## src/rtl/lcd_msg_pkg.sv

```systemverilog
// Shared types, message indices and the LCD message text table.
package lcd_msg_pkg;

   typedef enum logic [1:0] {
      IDLE = 2'd0,
      SEND = 2'd1,
      DONE = 2'd2
   } state_t;

   localparam int MSG_CARREGANDO  = 0;
   localparam int MSG_CAIXA_CHEIA = 1;
   localparam int MSG_PARADA      = 2;
   localparam int MSG_ERRO        = 3;

   localparam logic [7:0] CH_SPACE = 8'h20;

   // widest text slot in the table; strings are stored right-justified
   localparam int MSG_MAX_LEN = 16;

   // Character at column col of message idx; blanks past the text end and
   // for indices with no text.
   function automatic logic [7:0] msg_char(input int unsigned idx, input int unsigned col);
      logic [8*MSG_MAX_LEN-1:0] txt;
      int unsigned              len;
      txt = '0;
      len = 0;
      case (idx)
         0: begin txt = {{(MSG_MAX_LEN-11)*8{1'b0}}, "CARREGANDO!"};    len = 11; end
         1: begin txt = {{(MSG_MAX_LEN-12)*8{1'b0}}, "CAIXA CHEIA!"};   len = 12; end
         2: begin txt = {{(MSG_MAX_LEN-14)*8{1'b0}}, "ESTEIRA PARADA"}; len = 14; end
         3: begin txt = {{(MSG_MAX_LEN-11)*8{1'b0}}, "ERRO SENSOR"};    len = 11; end
         default: begin txt = '0; len = 0; end
      endcase
      if (col < len) msg_char = txt[8*(len-1-col) +: 8];
      else           msg_char = CH_SPACE;
   endfunction

endpackage

```

## src/rtl/lcd_msg_rom.sv

```systemverilog
// Combinational message table lookup: (sel, col) -> ASCII character.
// Selections beyond N_MSG read as blanks.
module lcd_msg_rom import lcd_msg_pkg::*; #(
   parameter int COLS  = 16,
   parameter int N_MSG = 4,
   parameter int SW    = $clog2(N_MSG),
   parameter int CW    = $clog2(COLS)
) (
   input  logic [SW-1:0] sel,
   input  logic [CW-1:0] col,
   output logic [7:0]    ch
);

   // table read with out-of-range selection forced to blank
   always_comb begin
      ch = CH_SPACE;
      if (32'(sel) < 32'(N_MSG)) ch = msg_char(32'(sel), 32'(col));
   end

endmodule

```

## src/rtl/lcd_msg_streamer.sv

```systemverilog
// Streams one COLS-character status message to the LCD write driver
// whenever the selection changes or a refresh is requested.
// Optional build macro LCD_MSG_BLINK_EN: blink message 1 by alternating
// text and blank streams every BLINK_CYC idle cycles.
module lcd_msg_streamer import lcd_msg_pkg::*; #(
   parameter  int COLS      = 16,
   parameter  int N_MSG     = 4,
   parameter  int BLINK_CYC = 25_000_000,
   localparam int SW        = $clog2(N_MSG),
   localparam int CW        = $clog2(COLS)
) (
   input  logic          clk,
   input  logic          rst,
   input  logic [SW-1:0] msg_sel,
   input  logic          refresh,
   output logic [7:0]    ch_data,
   output logic [CW-1:0] ch_col,
   output logic          ch_valid,
   input  logic          ch_ready,
   output logic          busy,
   output logic          done
);

   state_t        state, state_nxt;
   logic [SW-1:0] sel_q;
   logic [CW-1:0] col_q;
   logic          pend;
   logic          start;
   logic          accept;
   logic          last_col;
   logic          blink_pend;
   logic          blank_ph;
   logic [7:0]    rom_ch;

   // a new stream is launched only from IDLE; intermediate msg_sel values
   // seen during SEND/DONE are simply never latched
   assign start    = (state == IDLE) && (pend || (msg_sel != sel_q));
   assign accept   = (state == SEND) && ch_ready;
   assign last_col = (col_q == CW'(COLS-1));

   // state register
   always_ff @(posedge clk) begin
      if (rst) state <= IDLE;
      else     state <= state_nxt;
   end

   // next state and Moore outputs (outputs depend on state only)
   always_comb begin
      state_nxt = state;
      ch_valid  = 1'b0;
      busy      = 1'b0;
      done      = 1'b0;
      unique case (state)
         IDLE: if (start) state_nxt = SEND;
         SEND: begin
            ch_valid = 1'b1;
            busy     = 1'b1;
            if (ch_ready && last_col) state_nxt = DONE;
         end
         DONE: begin
            done      = 1'b1;
            state_nxt = IDLE;
         end
         default: state_nxt = IDLE;
      endcase
   end

   // selection latch, column counter and resend request flag; a refresh
   // coinciding with a launch is absorbed by that launch
   always_ff @(posedge clk) begin
      if (rst) begin
         sel_q <= '0;
         col_q <= '0;
         pend  <= 1'b1;
      end else begin
         if (start) begin
            sel_q <= msg_sel;
            col_q <= '0;
         end else if (accept && !last_col) begin
            col_q <= col_q + CW'(1);
         end
         if (start)                      pend <= 1'b0;
         else if (refresh || blink_pend) pend <= 1'b1;
      end
   end

`ifdef LCD_MSG_BLINK_EN
   localparam int BW = (BLINK_CYC > 1) ? $clog2(BLINK_CYC) : 1;

   logic [BW-1:0] blink_cnt;
   logic          blink_run;

   // counter only advances in IDLE cycles that do not launch a stream, so a
   // wrap can never be swallowed by a launch clearing pend
   assign blink_run  = (state == IDLE) && !start && (sel_q == SW'(MSG_CAIXA_CHEIA));
   assign blink_pend = blink_run && (blink_cnt == BW'(BLINK_CYC-1));

   // blink phase counter; leaving message 1 returns to the visible phase
   always_ff @(posedge clk) begin
      if (rst) begin
         blink_cnt <= '0;
         blank_ph  <= 1'b0;
      end else if (start && (msg_sel != SW'(MSG_CAIXA_CHEIA))) begin
         blink_cnt <= '0;
         blank_ph  <= 1'b0;
      end else if (blink_run) begin
         if (blink_pend) begin
            blink_cnt <= '0;
            blank_ph  <= ~blank_ph;
         end else begin
            blink_cnt <= blink_cnt + BW'(1);
         end
      end
   end
`else
   // BLINK_CYC has no effect in this build
   logic unused_blink;
   assign unused_blink = ^BLINK_CYC;
   assign blink_pend   = 1'b0;
   assign blank_ph     = 1'b0;
`endif

   lcd_msg_rom #(
      .COLS  (COLS),
      .N_MSG (N_MSG)
   ) u_rom (
      .sel (sel_q),
      .col (col_q),
      .ch  (rom_ch)
   );

   assign ch_data = blank_ph ? CH_SPACE : rom_ch;
   assign ch_col  = col_q;

endmodule

```

## config.mk

```make
export PLATFORM = ihp-sg13g2
export DESIGN_NAME = lcd_msg_streamer
export DESIGN_NICKNAME = d
export VERILOG_FILES = /design/src/rtl/lcd_msg_pkg.sv /design/src/rtl/lcd_msg_rom.sv /design/src/rtl/lcd_msg_streamer.sv
export SDC_FILE = /design/constraint.sdc
export NUM_CORES = 1
export LEC_CHECK = 0
export ABC_AREA = 0
export ABC_CLOCK_PERIOD_IN_PS = 1000
export BUFFER_PORTS_ARGS = -buffer_cell sg13g2_buf_2
export CAP_MARGIN = 20
export CORE_MARGIN = 24
export CORE_UTILIZATION = 35
export DETAILED_ROUTE_END_ITERATION = 10
export PLACE_DENSITY = 0.59
export SLEW_MARGIN = 15
export SYNTH_ARGS = -nofsm -noshare
export SYNTH_HDL_FRONTEND = slang
export SYNTH_SLANG_ARGS = --single-unit
```

## constraint.sdc

```tcl
create_clock -name clk -period 1 [get_ports clk]
set_input_delay 0.2 -clock clk [delete_from_list [all_inputs] [get_ports clk]]
set_output_delay 0.2 -clock clk [all_outputs]
set_load 0.01 [all_outputs]
```

==> flow_summary_export.csv, run 1 <==
group,metric,value,unit
timing,slew_violations,0,
timing,final-setup-viol-count,7,
die,die_x,120,um
synth,ys_seq_area_share,24.1,%
timing,skew,0.000664,ns
place,globalplace.congestion,0.489,
clock_tree,cts_buffers,3,
timing,setup_slack,-0.242,ns
setup_path,start_kind,"register",
clock_tree,root_buffer,"buf_4",
grt,grt_max_degree,9,
die,initial_core_util,37.4,%
timing,worst_pin_slew,0.160,ns
job,max_cap_viol_count,0,
clock_tree,cts_htree_levels,1,
pwr,ir_drop,4.84,mV
drt,drc,0,
timing,fin_crit_sh,124,%
die,core-area,4900,um^2
place,dp_worst_setup_slack,-0.0905,ns
setup_path,cp_num_buf_inv,2,
die,num_rows,18,
synth,yosysWarnings,1,
timing,rsz0062_at_grt,"true",
timing,hold_viol,0,
drt,drtAntennaViolNets,0,
timing,clock.fmax,805,MHz
status,violations,"negative setup slack",
layout,multi_input_area,1140,um^2
clock_tree,clk_pin_slew,0.04,ns
synth,synth_seq_cells,9,
clock_tree,clock_latency,0.16,ns
grt,grt_pass1_vias,1171,
place,numPortBuffers,19,
drt,dr_total_vias,1210,
layout,fillers,328,
place,post-dp-hpwl,3570,um
setup_path,slowest_delay,0.21,ns
synth,synth_top_area_cell,"dfrbpq_1",
synth,synth_top_area_share,24.1,%
clock_tree,clockBufferDepth,2,
synth,ys_types,34,
place,dp_cells,206,
synth,synth_area_per_cell,12.7,um^2
layout,drive_above_1_share,30.5,%
layout,post-route-util,50.6,%
layout,nets,227,
setup_path,critPathMaxFanout,7,
setup_path,slowest_stage,"dfrbpq_2",
synth,ys.flop_type,"dfrbpq_1",
timing,hold_ws,0.199,ns
layout,area_delta_synth_final,35.2,%
timing,layout_min_cycle_time,1.24,ns
die,die_area,14500,um^2
drt,wirelength,4440,um
setup_path,worst-setup-path-type,"reg -> out",
layout,finalNonFillerCells,220,
synth,synth_area_leaders,"dfrbpq_1, o21ai_1, a21oi_1, nand2_1, nor2_1",
drt,dr.first_iter.drc_count,108,
timing,slew_headroom,93.6,%
setup_path,cp_common_cell,"buf_2",
layout,num_antenna_cells,0,
clock_tree,cts_hold_buffers,0,
setup_path,cp.required,0.80,ns
setup_path,crit_family,"compound AO/OA/AOI/OAI gates",
clock_tree,cts_tree,"done",
drt,post_drt_wl_per_cell,20.2,um
drt,dr.pass1.iters,4,
die,io-pin-count,21,
timing,drv_fanout,0,
setup_path,crit_chain,"buf_2 -> mux2_1 -> o21ai_1 -> a221oi_1 -> a21oi_1 -> buf_2",
min_path,hp-class,"in -> reg",
die,num_tap_cells,0,
grt,antenna_found_initial,0,
grt,grt_remaining_overflow,0,
grt,grt_pass1_wl,7080,um
layout,seqCellArea,452,um^2
drt,viasPerCell,5.50,
pwr,leakage,160,nW
timing,final.setup.tns,-1.52,ns
synth,synthCells,144,
pwr,p_per_area,362,nW/um^2
clock_tree,cts.sinks,9,
setup_path,arrival,1.04,ns
setup_path,cp-end-kind,"primary output",
status,status,"finished, violations left",
synth,netlist_area,1830,um^2
die,die_h,120,um
grt,grtUsageTotal,4.28,%
through the flow:
step / area [um^2] / power, W
after global routing: 2480 / 0.000942
after CTS: 2380 / 0.000890
after floorplan: 1890 / 0.000622
after global placement: 2240 / 0.000679
after detailed placement: 2240 / 0.000685
final: 2480 / 0.000896
routing by layer:
layer	global-route usage [%]	vias up	wire length, um
Metal1	-	640	-
Metal2	12.1	533	2600
Metal3	5.76	37	1680
Metal4	0	0	155
Metal5	0	-	0
cells in the mapped netlist, types with 2 or more instances:
cell / number
mux2_1: 2
buf_8: 3
o21ai_1: 20
a22oi_1: 5
nor3_1: 5
nor3_2: 2
buf_2: 6
a21oi_1: 15
inv_1: 3
buf_1: 2
nor2b_1: 6
dfrbpq_1: 9
a21o_1: 4
nand2b_2: 2
nand2_1: 17
xor2_1: 2
buf_16: 2
nand2b_1: 2
nand3_1: 2
nor2_1: 15
a221oi_1: 3
and2_1: 5
worst paths after layout:
check        startpoint    endpoint  slack [ns]  depth (start not counted)
max           ch_col[3]  ch_data[2]       -0.24                          6
min                 rst    sel_q[1]        0.20                          2
min reg2reg        pend        pend        0.36                          2
max reg2reg   ch_col[2]    state[1]        0.02                          6
logic make-up after synthesis:
logic type | share of synthesized area (%)
other cells | 0.792
buf+inv | 15.1
flops | 24.1
mux | 1.98
simple gates | 30.3
compound gates | 25.4
xor+xnor | 2.38
worst reg2reg max path, delay by kind of cell, from the launching register on:
kind	cells	stage delay, ns
buffers and inverters	3	0.30
AND/OR/NAND/NOR	3	0.33
flip-flops	1	0.22
area by class of cell:
cell class              count  area share (%)
multi-input cells         115            46.1
clock buffers               3            1.76
inverters                   5            1.83
clock inverters             1           0.220
flip-flops and latches      9            18.2
repair buffers             77            28.9
tie cells                  10            2.93
layout by cell type, fill, tap and decap left out, drive strengths merged:
master / count
a21oi: 15
and3: 1
dfrbpq: 9
o21ai: 20
xnor2: 1
mux2: 2
or3: 1
nor2b: 7
buf: 80
a21o: 4
xor2: 2
nand4: 1
a22oi: 5
inv: 6
tielo: 1
or2: 1
and2: 5
nand3: 2
a221oi: 3
tiehi: 9
nand2b: 4
nand2: 18
nor3: 7
nor2: 16
where the power goes:
part           internal [W]  total, W  switching (W)
registers          0.000505  0.000515     0.00000991
clock network      0.000113  0.000194      0.0000814
logic             0.0000887  0.000187      0.0000984
total              0.000706  0.000896       0.000190
what timing repair did:
| action | 4_1_cts | 5_1_grt |
|---|---|---|
| gates resized for setup | 10 | 13 |
| pin swaps | 12 | 9 |
| setup endpoints to repair | 11 | 12 |
| setup buffers | 5 | 5 |
flip-flops by register name, indices dropped and copies added, names as in the netlist:
name,flops
ch_col,4
sel_q,2
pend,1
state,2
Note: power is estimated with default switching activity, not from simulation.
==> run 2, diff against run 1 <==
ABC_AREA = 1   (was 0)
SETUP_SLACK_MARGIN = 0.15   (was default)
==> run 2 against run 1 <==
Effect of this change:
- the run still ends with negative setup slack unresolved
- critical path depth rose by 11
- non-clock buffer count rose by 9
- sequential power barely moved
- via count rose by 19%
- clock power barely moved
- final cell count rose by 22%
- synthesized area fell by 1.6%
- synthesized cell count rose by 22%
- first-iteration DRC count fell by 9.3%
- fmax fell by 28%
- clock skew barely moved
- largest power group is now combinational cells
- highest routed layer unchanged
==> flow_summary_export.csv, run 2 <==
group,metric,value,unit
synth,synth_simple_gate_area_share,46.2,%
timing,skew,0.000701,ns
clock_tree,cts.sinks,9,
synth,netlist_area,1800,um^2
setup_path,timing.rr.start,"sel_q[1]",
status,status,"finished, violations left",
setup_path,critPathMaxFanout,4,
min_path,holdPathStages,2,
place,post-dp-hpwl,3850,um
timing,hold_ws,0.188,ns
drt,dr.pass1.iters,4,
timing,rsz0062_at_grt,"true",
synth,synth-compound-area-share,14.9,%
timing,drv_fanout,0,
die,io-pin-count,21,
layout,drive_above_1_share,31.2,%
timing,worst_pin_slew,0.181,ns
die,core-area,4870,um^2
synth,synthMuxAreaShare,0,%
drt,viasPerCell,5.34,
clock_tree,clockBufferDepth,2,
clock_tree,clk_pin_slew,0.04,ns
setup_path,start_kind,"register",
synth,synth_area_per_cell,10.2,um^2
grt,grt_pass1_wl,7800,um
clock_tree,root_buffer,"buf_4",
layout,largest_reg_flops,4,
die,die_x,120,um
drt,top_layer,"Metal4",
synth,synth_seq_cells,9,
setup_path,crit_chain,"buf_2 -> buf_8 -> nor2_2 -> inv_2 -> nand2_1 -> nand2_2 -> nand2_1 -> buf_1 -> nand2_1 -> nor2_2 -> nor2_2 -> buf_2 -> nand3_1 -> nand3_1 -> nand2_2 -> nand2_2 -> buf_2",
layout,mostFrequentLayoutCells,"buf_1, nand2_1, buf_2",
drt,post_drt_wl_per_cell,18.3,um
min_path,hold_end,"state[0]",
layout,final_common_cell,"buf_1",
timing,slew_violations,0,
synth,synth_top_area_cell,"dfrbpq_1",
synth,yosysWarnings,1,
setup_path,arrival,1.53,ns
place,numPortBuffers,19,
drt,wirelength,4920,um
grt,grt_remaining_overflow,0,
timing,setup_slack,-0.735,ns
drt,dr_total_vias,1437,
synth,ys.flop_type,"dfrbpq_1",
min_path,hp-class,"in -> reg",
timing,clock.fmax,576,MHz
grt,grt_pass1_vias,1327,
place,dp_worst_setup_slack,-0.566,ns
synth,yosys.area_share.xor_xnor,4.02,%
die,num_tap_cells,0,
pwr,ir_drop,10.0,mV
timing,slew_headroom,92.8,%
drt,drtAntennaViolNets,0,
layout,area_delta_synth_final,57.7,%
pwr,leakage,138,nW
pwr,p_per_area,529,nW/um^2
layout,num_antenna_cells,0,
grt,grtUsageTotal,4.81,%
timing,layout_min_cycle_time,1.73,ns
grt,grt_max_degree,9,
drt,wl_metal4,275,um
die,die_h,120,um
synth,ys_seq_area_share,24.4,%
timing,fin_crit_sh,173,%
clock_tree,cts_htree_levels,1,
die,die_area,14300,um^2
clock_tree,clock_latency,0.17,ns
synth,synthCells,176,
pwr,finalPower,0.00150,W
timing,final.setup.tns,-5.43,ns
clock_tree,cts_buffers,3,
synth,synth_area_leaders,"dfrbpq_1, nand2_1, nand3_1, nor2_1, a21oi_1",
layout,nets,276,
setup_path,cp.required,0.80,ns
layout,fillers,318,
synth,synth_top_area_share,24.4,%
die,initial_core_util,37.1,%
min_path,hold_start,"rst",
setup_path,worstReg2RegEnd,"ch_col[0]",
timing,final-setup-viol-count,14,
place,globalplace.congestion,0.489,
setup_path,rrSetupSlack,-0.22,ns
grt,antenna_found_initial,0,
status,violations,"negative setup slack",
synth,ys_types,24,
setup_path,reg2regPathDepth,11,
timing,hold_viol,0,
clock_tree,cts_tree,"done",
job,max_cap_viol_count,0,
setup_path,slowest_stage,"dfrbpq_2",
drt,dr.first_iter.drc_count,98,
synth,yosysMostFrequentCell,"nand2_1",
setup_path,worst-setup-path-type,"reg -> out",
drt,wl_metal3,1910,um
drt,wl_metal2,2730,um
synth,yosys-top-cells-count,"nand2_1, nor2_1, inv_1",
setup_path,slowest_delay,0.19,ns
drt,drc,0,
die,num_rows,18,
setup_path,cp-end-kind,"primary output",
synth,synth_comb_area_leader,"simple AND/OR/NAND/NOR gates",
[run 2: cell types whose count changed after synthesis, sizes merged, moves of 5 or more]
cell   change
nor2b      -5
o21ai     -11
buf        -8
nand2     +27
nand3     +18
inv       +19
nor2       +9
[run 2: layer usage]
metal / up-vias / global-route usage, %
Metal5: - / 0
Metal4: 0 / 0
Metal3: 46 / 6.53
Metal2: 638 / 13.6
Metal1: 753 / -
[run 2: where the power goes]
group | internal [W] | switching, W
logic | 0.000355 | 0.000437
clock network | 0.000113 | 0.0000841
registers | 0.000508 | 0.00000717
[run 2: final cells by class]
cell class	count	area, um^2	share of cell area [%]
tie cells	10	72.6	2.55
inverters	24	152	5.36
clock inverters	1	5.44	0.191
repair buffers	86	802	28.2
multi-input cells	136	1320	46.5
clock buffers	3	43.5	1.53
flip-flops and latches	9	446	15.7
[run 2: stage by stage]
step	instance area, um^2	util (%)	std cells
after floorplan	1900	-	184
after global placement	2440	50.1	254
after detailed placement	2440	50.1	254
after CTS	2660	54.7	264
after global routing	2840	58.5	269
final	2840	58.5	269
[run 2: kinds of logic after synthesis]
logic type                after synthesis
AOI/OAI and AO/OA                      28
xor gates and xnor gates                5
buffers and inverters                  29
DFF                                     9
other                                   2
and+or+nand+nor                       103
[run 2: what timing repair did]
| action | in CTS | in global routing |
|---|---|---|
| setup buffers | 6 | 5 |
| hold buffers | 0 | 0 |
| setup endpoints to repair | 17 | 17 |
| resized for setup | 28 | 26 |
| endpoints found under the hold margin | 0 | 0 |
| pin swaps | 10 | 8 |
[run 2: worst max path at each step]
stage                         from    endpoint  slack [ns]  cells past startpoint
final                     sel_q[1]  ch_data[2]       -0.73                     17
after CTS                 sel_q[0]  ch_data[0]       -0.70                     13
after global placement    sel_q[1]  ch_data[3]       -0.51                      9
after floorplan           sel_q[0]  ch_data[0]       -0.36                      9
after detailed placement  sel_q[1]  ch_data[2]       -0.57                     13
after global routing      sel_q[0]  ch_data[0]       -0.87                     13
[run 2: critical path: cells and delay by family (launching register included)]
kind                   cells  cell delay [ns]
buffers and inverters      6             0.44
flip-flops                 1             0.19
AND/OR/NAND/NOR           11             0.75
==> run 3, diff against run 2 <==
ABC_AREA = default   (was 1)
==> run 3 against run 2 <==
Effect of this change:
- the run still ends with negative setup slack unresolved
- design area down 9.8%
- first-iteration DRC count fell by 24%
- via count shrank 15%
- fmax grew 38%
- largest cell class unchanged
- final cell count decreased by 15%
- sequential share of layout area is 1.9 points higher
- combinational power decreased by 75%
- critical endpoint is now ch_data[0]
- core utilization down 6.1 points
==> flow_summary_export.csv, run 3 (synthesis gave the netlist of run 1 again) <==
group,metric,value,unit
status,status,"finished, violations left",
status,violations,"negative setup slack",
die,die_area,14500,um^2
grt,grt_max_degree,9,
grt,grt_pass1_vias,1256,
die,core-area,4900,um^2
timing,fin_crit_sh,125,%
layout,final_common_cell,"buf_1",
timing,clock.fmax,797,MHz
layout,mostFrequentLayoutCells,"buf_1, buf_2, o21ai_1",
setup_path,start_kind,"register",
setup_path,worst-setup-path-type,"reg -> out",
place,post-dp-hpwl,3350,um
timing,rsz0062_at_grt,"true",
timing,skew,0.00119,ns
setup_path,arrival,1.05,ns
layout,stdcell_area,2570,um^2
pwr,ir_drop,4.86,mV
min_path,hold_start,"rst",
setup_path,timing.rr.start,"ch_col[3]",
timing,drv_fanout,0,
die,num_tap_cells,0,
layout,area_delta_synth_final,40.1,%
clock_tree,root_buffer,"buf_4",
clock_tree,cts.sinks,9,
drt,wirelength,4280,um
timing,layout_min_cycle_time,1.25,ns
drt,dr.first_iter.drc_count,74,
clock_tree,clk_pin_slew,0.04,ns
setup_path,cp-end-kind,"primary output",
setup_path,critPathMaxFanout,8,
place,globalplace.congestion,0.488,
timing,final.setup.tns,-1.54,ns
pwr,p_per_area,353,nW/um^2
layout,largest_reg_flops,4,
layout,drive_above_1_share,28.1,%
drt,viasPerCell,5.36,
layout,post-route-util,52.4,%
place,numPortBuffers,19,
timing,hold_viol,0,
pwr,leakage,159,nW
grt,grt_pass1_wl,7110,um
clock_tree,cts_tree,"done",
drt,dr.pass1.iters,4,
timing,slew_headroom,93.2,%
timing,setup_slack,-0.255,ns
clock_tree,clockBufferDepth,2,
setup_path,worstSetupStartpoint,"sel_q[1]",
timing,slew_violations,0,
layout,nets,235,
drt,drc,0,
grt,grt_remaining_overflow,0,
timing,final-setup-viol-count,7,
min_path,hp-class,"in -> reg",
die,initial_core_util,37.4,%
grt,antenna_found_initial,0,
timing,worst_pin_slew,0.170,ns
min_path,holdPathStages,2,
drt,drtAntennaViolNets,0,
drt,post_drt_wl_per_cell,18.8,um
setup_path,cp.required,0.80,ns
grt,grtUsageTotal,4.20,%
clock_tree,cts_buffers,3,
die,die_x,120,um
place,place_area,2240,um^2
clock_tree,cts_htree_levels,1,
job,max_cap_viol_count,0,
clock_tree,clock_latency,0.16,ns
die,num_rows,18,
clock_tree,cts_hold_buffers,0,
die,io-pin-count,21,
die,die_h,120,um
layout,num_antenna_cells,0,
drt,dr_total_vias,1223,
setup_path,reg2regPathDepth,6,
## run 3: cell type report
cell class              instances  area [um^2]
clock buffers                   3         43.5
clock inverters                 1         5.44
multi-input cells             115         1130
repair buffers                 85          815
flip-flops and latches          9          452
fillers                       313         2330
inverters                       5         47.2
tie cells                      10         72.6
## run 3: what timing repair did
action,4_1_cts,5_1_grt
resized for setup,15,7
setup buffers,10,6
pin swaps,12,7
setup endpoints to repair,16,20
## run 3: path summary, 6_finish.rpt
kind,endpoint,slack (ns)
worst min-delay path,sel_q[1],0.20
worst max register to register,state[1],0.03
worst min register to register,pend,0.36
worst max-delay path,ch_data[0],-0.25
## run 3: per-stage QoR
step / instances / hold WS, ns / total power [W] / worst slack, ns
2_1_floorplan: 152 / 0.253 / 0.000633 / 0.0231
3_3_place_gp: 208 / 0.347 / 0.000678 / -0.0446
3_5_place_dp: 208 / 0.360 / 0.000680 / -0.0520
4_1_cts: 222 / 0.192 / 0.000904 / -0.237
5_1_grt: 228 / 0.198 / 0.000954 / -0.327
6_report: 228 / 0.196 / 0.000907 / -0.255
## run 3: layer usage
layer   wire length (um)  GRT usage (%)  vias up  part of all wire, %
Metal1                 -              -      659                    -
Metal2              2510           11.2      542                   58
Metal3              1690           6.18       22                   40
Metal4                84              0        0                  2.0
Metal5                 0              0        -                    0
## run 3: critical path: stages (launching register included)
cell	delay (ns)
dfrbpq_2	0.22
buf_2	0.10
nand2b_1	0.06
o21ai_1	0.08
a22oi_1	0.09
o21ai_1	0.07
a221oi_1	0.16
buf_2	0.12
## run 3: power breakdown
group	switching [W]	internal, W	total [W]
clock	0.0000791	0.000113	0.000192
combinational	0.000101	0.0000983	0.000199
sequential	0.0000105	0.000505	0.000516
